==> src/rtl/alu_muldiv_seq.sv <==
// rtl/alu_muldiv_seq.sv - sequential 16x16 multiply / 16/16 divide driving an external shared ALU
module alu_muldiv_seq (
  input  logic        clk,
  input  logic        rst,
  input  logic        start,
  input  logic        op_sel,
  input  logic [15:0] a,
  input  logic [15:0] b,
  output logic        busy,
  output logic        done,
  output logic        err,
  output logic [15:0] res_hi,
  output logic [15:0] res_lo,
  output logic [3:0]  alu_op,
  output logic [15:0] alu_ina,
  output logic [15:0] alu_inb,
  output logic        alu_cin,
  input  logic [15:0] alu_out,
  input  logic        alu_cout
);

  typedef enum logic [1:0] {
    S_IDLE = 2'd0,
    S_MUL  = 2'd1,
    S_DIV  = 2'd2
  } state_t;

  localparam logic [3:0] ALU_ADD = 4'b0000;
  localparam logic [3:0] ALU_SUB = 4'b0010;

  state_t      state_q, state_d;
  logic [3:0]  cnt_q, cnt_d;
  // hi holds acc_hi (MUL) or rem (DIV); lo holds mplier or quo; opnd holds mcand or divisor
  logic [15:0] hi_q, hi_d;
  logic [15:0] lo_q, lo_d;
  logic [15:0] opnd_q, opnd_d;
  logic        busy_q, busy_d;
  logic        done_q, done_d;
  logic        err_q, err_d;
  logic [15:0] res_hi_q, res_hi_d;
  logic [15:0] res_lo_q, res_lo_d;
  logic        div_ok;

  always_ff @(posedge clk) begin
    if (rst) begin
      state_q  <= S_IDLE;
      cnt_q    <= 4'd0;
      hi_q     <= 16'h0000;
      lo_q     <= 16'h0000;
      opnd_q   <= 16'h0000;
      busy_q   <= 1'b0;
      done_q   <= 1'b0;
      err_q    <= 1'b0;
      res_hi_q <= 16'h0000;
      res_lo_q <= 16'h0000;
    end else begin
      state_q  <= state_d;
      cnt_q    <= cnt_d;
      hi_q     <= hi_d;
      lo_q     <= lo_d;
      opnd_q   <= opnd_d;
      busy_q   <= busy_d;
      done_q   <= done_d;
      err_q    <= err_d;
      res_hi_q <= res_hi_d;
      res_lo_q <= res_lo_d;
    end
  end

  // ALU drive depends only on registered state so the external ALU sees a stable request
  always_comb begin
    alu_op  = ALU_ADD;
    alu_ina = 16'h0000;
    alu_inb = 16'h0000;
    alu_cin = 1'b0;
    case (state_q)
      S_MUL: begin
        alu_op  = ALU_ADD;
        alu_ina = hi_q;
        alu_inb = lo_q[0] ? opnd_q : 16'h0000;
        alu_cin = 1'b0;
      end
      S_DIV: begin
        alu_op  = ALU_SUB;
        alu_ina = {hi_q[14:0], lo_q[15]};
        alu_inb = opnd_q;
        alu_cin = 1'b1;
      end
      default: ;
    endcase
  end

  always_comb begin
    state_d  = state_q;
    cnt_d    = cnt_q;
    hi_d     = hi_q;
    lo_d     = lo_q;
    opnd_d   = opnd_q;
    busy_d   = busy_q;
    done_d   = 1'b0;
    err_d    = err_q;
    res_hi_d = res_hi_q;
    res_lo_d = res_lo_q;
    // a bit shifted out of rem[15] means the 17-bit partial remainder always exceeds the divisor
    div_ok   = hi_q[15] | alu_cout;

    case (state_q)
      S_IDLE: begin
        if (start) begin
          if (op_sel && (b == 16'h0000)) begin
            done_d   = 1'b1;
            err_d    = 1'b1;
            res_hi_d = a;
            res_lo_d = 16'hFFFF;
          end else begin
            hi_d    = 16'h0000;
            lo_d    = a;
            opnd_d  = b;
            cnt_d   = 4'd0;
            busy_d  = 1'b1;
            state_d = op_sel ? S_DIV : S_MUL;
          end
        end
      end
      S_MUL: begin
        hi_d  = {alu_cout, alu_out[15:1]};
        lo_d  = {alu_out[0], lo_q[15:1]};
        cnt_d = cnt_q + 4'd1;
      end
      S_DIV: begin
        hi_d  = div_ok ? alu_out : {hi_q[14:0], lo_q[15]};
        lo_d  = {lo_q[14:0], div_ok};
        cnt_d = cnt_q + 4'd1;
      end
      default: state_d = S_IDLE;
    endcase

    if ((state_q != S_IDLE) && (cnt_q == 4'd15)) begin
      busy_d   = 1'b0;
      done_d   = 1'b1;
      err_d    = 1'b0;
      res_hi_d = hi_d;
      res_lo_d = lo_d;
      state_d  = S_IDLE;
    end
  end

  assign busy   = busy_q;
  assign done   = done_q;
  assign err    = err_q;
  assign res_hi = res_hi_q;
  assign res_lo = res_lo_q;

endmodule

==> config.mk <==
export PLATFORM = asap7
export DESIGN_NAME = alu_muldiv_seq
export DESIGN_NICKNAME = d
export VERILOG_FILES = /design/src/rtl/alu_muldiv_seq.sv
export SDC_FILE = /design/constraint.sdc
export NUM_CORES = 1
export LEC_CHECK = 0
export BUFFER_PORTS_ARGS = -buffer_cell BUFx2_ASAP7_75t_R
export CAP_MARGIN = 0
export CORE_UTILIZATION = 45
export CORNER = WC
export DETAILED_ROUTE_END_ITERATION = 7
export PLACE_DENSITY = 0.69
export SKIP_CTS_REPAIR_TIMING = 1
export SYNTH_ARGS = -nofsm -noshare
export SYNTH_HDL_FRONTEND = slang
export SYNTH_SLANG_ARGS = --single-unit
==> constraint.sdc <==
# times in ps, capacitances in fF
create_clock -name clk -period 670 [get_ports clk]
set_input_delay 134 -clock clk [delete_from_list [all_inputs] [get_ports clk]]
set_output_delay 134 -clock clk [all_outputs]
set_load 2 [all_outputs]
==> results of run 1 <==
## state kept, by name, summed over array words and instances (netlist names)
name and flops:
err 1, state_q 2, res_lo 16, hi_q 16
opnd_q 16, cnt_q 4, lo_q 16, res_hi 16
done 1, busy 1
## Yosys cell counts, types with 2 or more instances
master,number,area (um2)
AND2x2_ASAP7_75t_R,18,1.57
AOI211x1_ASAP7_75t_R,18,3.15
OR2x2_ASAP7_75t_R,2,0.175
DFFHQNx1_ASAP7_75t_R,89,26.0
OR4x1_ASAP7_75t_R,13,1.33
OA211x2_ASAP7_75t_R,47,5.48
INVx1_ASAP7_75t_R,58,2.54
OR3x1_ASAP7_75t_R,31,2.71
INVx2_ASAP7_75t_R,3,0.175
OAI21x1_ASAP7_75t_R,3,0.350
AO21x1_ASAP7_75t_R,25,2.19
NAND2x1_ASAP7_75t_R,19,1.66
AOI21x1_ASAP7_75t_R,2,0.233
AO32x1_ASAP7_75t_R,31,3.62
OA21x2_ASAP7_75t_R,15,1.53
OAI22x1_ASAP7_75t_R,25,3.65
NOR2x1_ASAP7_75t_R,51,4.46
AO22x1_ASAP7_75t_R,17,2.23
NOR3x1_ASAP7_75t_R,4,0.642
AOI221x1_ASAP7_75t_R,16,3.27
BUFx3_ASAP7_75t_R,7,0.612
BUFx2_ASAP7_75t_R,79,5.76
AND3x1_ASAP7_75t_R,9,0.787
AO211x2_ASAP7_75t_R,2,0.467
BUFx6f_ASAP7_75t_R,2,0.292
## final timing paths
| path | startpoint | to | slack [ps] |
|---|---|---|---|
| worst min register to register | busy | busy | 90 |
| worst max-delay path | state_q[1] | alu_ina[10] | 42 |
| worst min-delay path | rst | busy | 79 |
| worst max register to register | state_q[0] | res_lo[9] | 143 |
## kinds of logic after synthesis
family          Yosys count  share of synthesized area, %
compound gates          202                          34.8
xor+xnor                  1                         0.212
buf+inv                 149                          12.4
flops                    89                          34.4
other cells               1                        0.0579
simple gates            150                          18.1
## worst max-delay path: stages (launching register included)
cell and delay [ps]:
DFFHQNx1_ASAP7_75t_R 118, INVx1_ASAP7_75t_R 61, NAND2x2_ASAP7_75t_R 29, INVx2_ASAP7_75t_R 79, AO22x1_ASAP7_75t_R 67, BUFx2_ASAP7_75t_R 34
## area by class of cell
| cell class | count | area (um2) |
|---|---|---|
| fill | 855 | 80.1 |
| multi-input combinational | 353 | 40.2 |
| sequential | 89 | 26.0 |
| timing repair buffer | 134 | 9.81 |
| tap | 94 | 2.74 |
| inverter | 61 | 2.73 |
| clock buffer | 10 | 1.36 |
| clock inverter | 6 | 0.773 |
| tie | 3 | 0.131 |
## report_power, final
| group | switching, mW | leakage (nW) | internal (mW) |
|---|---|---|---|
| Clock | 0.0468 | 34.1 | 0.0350 |
| Combinational | 0.0311 | 759 | 0.0223 |
| Sequential | 0.00649 | 234 | 0.132 |
## per-layer routing
| metal | track usage, % | vias to the layer above | wire, um |
|---|---|---|---|
| M1 | - | 2226 | - |
| M2 | 20.8 | 3164 | 653 |
| M3 | 18.9 | 371 | 864 |
| M4 | 2.88 | 80 | 154 |
| M5 | 3.29 | 0 | 78 |
| M6 | 0 | 0 | 0 |
| M7 | 0 | - | 0 |
## per-stage QoR
step                cells  total power [mW]  util [%]
CTS                   750             0.274      51.1
finish                750             0.274      51.1
global placement      734             0.197      49.8
detailed placement    734             0.197      49.8
floorplan             594             0.190         -
global route          750             0.282      51.1
==> results.md, run 1 <==
- Worst min-delay path class: in -> reg
- Maximum root-to-sink buffer count: 2
- Hold_ws: 78.5 ps
- Count of vias placed by the detailed router: 5841
- Clock Latency Late Sink: 97 ps
- Worst slew margin relative to its limit: 28.2%
- Wire length of the first global-routing pass: 2750 um
- Final Cell Area: 83.7 um2
- Via count of the first global-routing pass: 5414
- Clock-pin slew on the worst setup and hold paths: 44 ps
- DRC violations left: 0
- Number of endpoints with negative hold slack in the final report: 0
- Post-Synthesis Cell Area: 75.5 um2
- Post-synth cell types: 31
- Asr flop ratio synth: 0%
- Core outline area: 164 um2
- Place WS: 87.7 ps
- Die Footprint: 224 um2
- Vias per Instance: 7.79
- Post-synthesis average cell area: 0.128 um2
- Commonest non-fill, non-tap cell in the layout: BUFx2_ASAP7_75t_R
- Maximum clock frequency: 1590 MHz
- Final routed wirelength across all metal layers: 1750 um
- Shortest clock period the worst path allows after layout: 628 ps
- Root buf cell: BUFx4_ASAP7_75t_R
- Kind of capture point of the worst setup path: output pin
- Final ANT Viol Nets: 0
- Required time at the worst-slack endpoint: 536 ps
- Initial drt markers: 173
- Unrepaired setup endpoints after global routing: no
- CTS HTree Levels: 3
- Top Ports: 125
- Site row count: 47
- Largest net degree at the start of global routing: 37
- Number of cells traversed by the worst register-to-register path: 5
- Initial Utilization: 46.1%
- Diodes inserted: 0
- Lkg Pwr: 1030 nW
- GRT Total Usage: 9.42%
- Placer's final routability congestion estimate: 0.541
- Max Clock Skew: 6.91 ps
- Synthesis-to-layout area growth: 10.8%
- Post-synthesis sequential element count: 89
- Detail-routed net length per standard cell: 2.33 um
- Portion of the clock cycle consumed by the worst path in the final layout: 93.8%
- Max Slew Vio Count: 0
- CTS tree: built
- Port Buffers: 121
- Cell depth of the worst min-delay path: 2
- Number of setup violations in the final report: 0
- Sequential share of the synthesized area: 34.4%
- Horizontal die dimension: 15.0 um
- Final layout net count: 704
- Count of max-cap constraint violations: 0
- Clock sink total: 89
- Commonest non-fill, non-tap cells in the layout: BUFx2_ASAP7_75t_R, DFFHQNx1_ASAP7_75t_R, INVx1_ASAP7_75t_R
- Power density of the placed cells: 3280 mW/mm2
- Setup ws final: 41.8 ps
- Share of layout cells above drive strength 1: 36.6%
- Most used flip-flop cell after synthesis: DFFHQNx1_ASAP7_75t_R
- Vert. Die Dim: 15.0 um
- Maximum fanout encountered on the critical timing path: 36
- TNS Setup: 0 ps
- Data arrival time of the critical path: 494 ps
- Detailed-placement wirelength estimate: 1320 um
- Count of mapped cells out of synthesis: 592
- Number of buffers created by CTS: 9
- Initial DRT Pass Iterations: 3
- Outcome: finished, final reports clean
- Element type at the critical path start: flop
- Number of warnings reported in the yosys synthesis log: 1
- Standard cell area after detailed placement: 81.5 um2
- Maximum resistive drop on vdd: 0.00108 V
- Total global routing overflow: 0
- Kind of critical path: reg -> out
- Least-Margin Pin Slew: 230 ps
Power figures use the tool's default switching activity.
==> run 2: changes to the inputs <==
--- a/config.mk
+++ b/config.mk
@@ -5,6 +5,7 @@
 export SDC_FILE = /design/constraint.sdc
 export NUM_CORES = 1
 export LEC_CHECK = 0
+export ABC_AREA = 1
 export BUFFER_PORTS_ARGS = -buffer_cell BUFx2_ASAP7_75t_R
 export CAP_MARGIN = 0
 export CORE_UTILIZATION = 45
==> run 2 against run 1 <==
Largest cell class unchanged. Fmax up 0.51%. Critical path type unchanged. First-iteration DRC count down 69%. Sequential share of layout area down 0.68 points. Clock-buffer cell count up 4. Die area down 0.17%. Total power up 3.0%. Combinational power up 7.2%. Clock skew down 0.59 ps. Worst setup slack better by 3.2 ps. Sequential power about the same. Highest routed layer unchanged.
==> results.md, run 2 <==
- Root buf cell: BUFx4_ASAP7_75t_R (unchanged)
- Crit path to: alu_inb[1] (was alu_ina[10])
- Total global routing overflow: 0 (unchanged)
- Post-synthesis average cell area: 0.116 um2 (was 0.128 um2)
- Final routed wirelength across all metal layers: 1550 um (was 1750 um)
- Post-synthesis share of cell area spent on full adders, half adders and majority gates: 0% (unchanged)
- GRT Total Usage: 8.43% (was 9.42%)
- CTS HTree Levels: 3 (unchanged)
- Worst R2R Start: state_q[0] (unchanged)
- Count of mapped cells out of synthesis: 650 (was 592)
- Placed insts: 820 (was 734)
- Max Clock Skew: 6.32 ps (was 6.91 ps)
- Maximum fanout encountered on the critical timing path: 26 (was 36)
- Detailed-placement wirelength estimate: 1220 um (was 1320 um)
- Most used flip-flop cell after synthesis: DFFHQNx1_ASAP7_75t_R (unchanged)
- Largest family of logic cells by synthesized area: compound AO/OA/AOI/OAI gates (unchanged)
- Maximum root-to-sink buffer count: 2 (unchanged)
- Top Ports: 125 (unchanged)
- Cell depth of the worst min-delay path: 3 (was 2)
- Post-Synthesis Cell Area: 75.4 um2 (was 75.5 um2)
- Post-synth cell types: 28 (was 31)
- Post-synthesis sequential element count: 89 (unchanged)
- TNS Setup: 0 ps (unchanged)
- Kind of critical path: reg -> out (unchanged)
- Worst setup path startpoint: state_q[1] (unchanged)
- Initial Utilization: 46.0% (was 46.1%)
- Sequential share of the synthesized area: 34.4% (about the same)
- Number of warnings reported in the yosys synthesis log: 1 (unchanged)
- Max Slew Vio Count: 0 (unchanged)
- Maximum resistive drop on vdd: 0.00110 V (was 0.00108 V)
- Synthesis-to-layout area growth: 13.5% (was 10.8%)
- Most repeated cell in the gate-level netlist after synthesis: INVx1_ASAP7_75t_R (was DFFHQNx1_ASAP7_75t_R)
- Commonest non-fill, non-tap cell in the layout: BUFx2_ASAP7_75t_R (unchanged)
- Outcome: finished, final reports clean (unchanged)
- Most instantiated cells after synthesis: INVx1_ASAP7_75t_R, DFFHQNx1_ASAP7_75t_R, OAI21x1_ASAP7_75t_R, BUFx2_ASAP7_75t_R, NAND2x1_ASAP7_75t_R (was DFFHQNx1_ASAP7_75t_R, BUFx2_ASAP7_75t_R, INVx1_ASAP7_75t_R, NOR2x1_ASAP7_75t_R, OA211x2_ASAP7_75t_R)
- Port Buffers: 121 (unchanged)
- Count of max-cap constraint violations: 0 (unchanged)
- Worst min-delay path class: reg -> reg (was in -> reg)
- Core outline area: 164 um2 (unchanged)
- Portion of the clock cycle consumed by the worst path in the final layout: 93.3% (was 93.8%)
- Maximum clock frequency: 1600 MHz (was 1590 MHz)
- Largest area contributor in the netlist: DFFHQNx1_ASAP7_75t_R (unchanged)
- Diodes inserted: 0 (unchanged)
- Vias per Instance: 6.61 (was 7.79)
- Xor-xnor portion of the synthesized cell area: 0% (was 0.212%)
- Final layout net count: 790 (was 704)
- Site row count: 47 (unchanged)
- Overall power consumption: 0.282 mW (was 0.274 mW)
- Least-Margin Pin Slew: 212 ps (was 230 ps)
- Initial drt markers: 54 (was 173)
- Placer's final routability congestion estimate: 0.563 (was 0.541)
- Number of cells traversed by the worst register-to-register path: 8 (was 5)
- Via count of the first global-routing pass: 5159 (was 5414)
- Final ANT Viol Nets: 0 (unchanged)
- Filler Cells Inserted: 928 (was 855)
- Hold_ws: 98.1 ps (was 78.5 ps)
- Initial DRT Pass Iterations: 4 (was 3)
- Number of buffers created by CTS: 9 (unchanged)
- Layout Cells excl Fill: 836 (was 750)
- CTS tree: built (unchanged)
- Die Footprint: 223 um2 (was 224 um2)
- Worst slew margin relative to its limit: 33.9% (was 28.2%)
- Clock sink total: 89 (unchanged)
- Number of endpoints with negative hold slack in the final report: 0 (unchanged)
- Synth top area share: 34.4% (about the same)
- Share of layout cells above drive strength 1: 29.1% (was 36.6%)
- Clock-pin slew on the worst setup and hold paths: 39 ps (was 44 ps)
- Required time at the worst-slack endpoint: 536 ps (about the same)
- Compound-Gate Fraction of Synth Area: 33.8% (was 34.8%)
- Unrepaired setup endpoints after global routing: no (unchanged)
- Element type at the critical path start: flop (unchanged)
- Lkg Pwr: 1080 nW (was 1030 nW)
- Number of setup violations in the final report: 0 (unchanged)
- Terminus of the critical flop-to-flop path: hi_q[13] (was res_lo[9])
- Commonest non-fill, non-tap cells in the layout: BUFx2_ASAP7_75t_R, INVx1_ASAP7_75t_R, DFFHQNx1_ASAP7_75t_R (was BUFx2_ASAP7_75t_R, DFFHQNx1_ASAP7_75t_R, INVx1_ASAP7_75t_R)
- Basic-gate share of the synthesized area counting and, or, nand and nor cells: 17.6% (was 18.1%)
- Kind of capture point of the worst setup path: output pin (unchanged)
- Detail-routed net length per standard cell: 1.85 um (was 2.33 um)
- Shortest clock period the worst path allows after layout: 625 ps (was 628 ps)
- Cells taking the most area after synthesis: DFFHQNx1_ASAP7_75t_R, OAI21x1_ASAP7_75t_R, INVx1_ASAP7_75t_R (was DFFHQNx1_ASAP7_75t_R, BUFx2_ASAP7_75t_R, OA211x2_ASAP7_75t_R)
- Asr flop ratio synth: 0% (unchanged)
- Horizontal die dimension: 14.9 um (was 15.0 um)
- Largest net degree at the start of global routing: 35 (was 37)
- Clock Latency Late Sink: 94 ps (was 97 ps)
- Reg-to-reg setup timing slack: 154 ps (was 143 ps)
- Wire length of the first global-routing pass: 2450 um (was 2750 um)
- Power density of the placed cells: 3300 mW/mm2 (was 3280 mW/mm2)
- DRC violations left: 0 (unchanged)
- Count of vias placed by the detailed router: 5524 (was 5841)
- Data arrival time of the critical path: 491 ps (was 494 ps)
- Vert. Die Dim: 14.9 um (was 15.0 um)
run 2: cell count changes in the layout (fill, tap and decap cells not counted), sizes merged, moves of 23 or more:
| cell | previous run | this run |
|---|---|---|
| OR3 | 31 | 2 |
| NAND2 | 20 | 47 |
| AOI21 | 2 | 41 |
| OA211 | 47 | 18 |
| OAI21 | 3 | 59 |
| AO32 | 31 | 0 |
| OAI22 | 25 | 2 |
| INV | 66 | 138 |
run 2: routing by layer:
| metal | wire, um | share of wire [%] | vias up | global-route usage [%] |
|---|---|---|---|---|
| M6 | 0 | 0 | 0 | 0 |
| M4 | 150 | 9.7 | 82 | 2.65 |
| M3 | 691 | 45 | 322 | 15.7 |
| M5 | 77 | 5.0 | 0 | 3.67 |
| M1 | - | - | 2246 | - |
| M2 | 628 | 41 | 2874 | 19.3 |
| M7 | 0 | 0 | - | 0 |
run 2: area by class of cell:
cell class,instances,area (um2),area share [%]
Tie cell,3,0.131,0.153
Tap cell,94,2.74,3.20
Clock buffer,14,2.04,2.39
Sequential cell,89,26.0,30.3
Clock inverter,2,0.146,0.170
Timing Repair Buffer,133,9.72,11.4
Inverter,136,6.05,7.07
Multi-Input combinational cell,365,38.8,45.3
run 2: cells by family (layout without fill, tap and decap cells):
group	count (synthesis)	in the layout
flops	89	89
buf+inv	195	285
compound gates	223	223
other cells	1	3
simple gates	142	142
run 2: through the flow:
| stage | utilization [%] | worst slack (ps) | area [um2] |
|---|---|---|---|
| final | 52.2 | 45.0 | 85.5 |
| after global routing | 52.2 | 22.6 | 85.5 |
| after CTS | 52.2 | 45.4 | 85.5 |
| after detailed placement | 50.9 | 147 | 83.4 |
| after global placement | 50.9 | 149 | 83.4 |
| after floorplan | - | 167 | 75.5 |
run 2: how the worst min path moves through the flow:
stage,slack [ps],end,start
finish,98,res_hi[0],res_hi[0]
global route,94,res_lo[7],a[7]
CTS,95,lo_q[8],a[8]
detailed placement,99,res_hi[2],res_hi[2]
global placement,98,res_hi[3],res_hi[3]
floorplan,102,res_lo[15],lo_q[15]
run 2: power breakdown:
group / total, mW / switching [mW] / internal [mW]
logic: 0.0581 / 0.0345 / 0.0228
registers: 0.136 / 0.00371 / 0.132
clock network: 0.0886 / 0.0412 / 0.0474
total: 0.282 / 0.0794 / 0.202
run 2: worst max-delay path, cell delays in order (launching register included):
cell	delay, ps
DFFHQNx1_ASAP7_75t_R	103
INVx2_ASAP7_75t_R	30
NAND2x1_ASAP7_75t_R	23
INVx2_ASAP7_75t_R	17
NOR2x1_ASAP7_75t_R	23
INVx2_ASAP7_75t_R	89
AND3x1_ASAP7_75t_R	69
BUFx2_ASAP7_75t_R	35
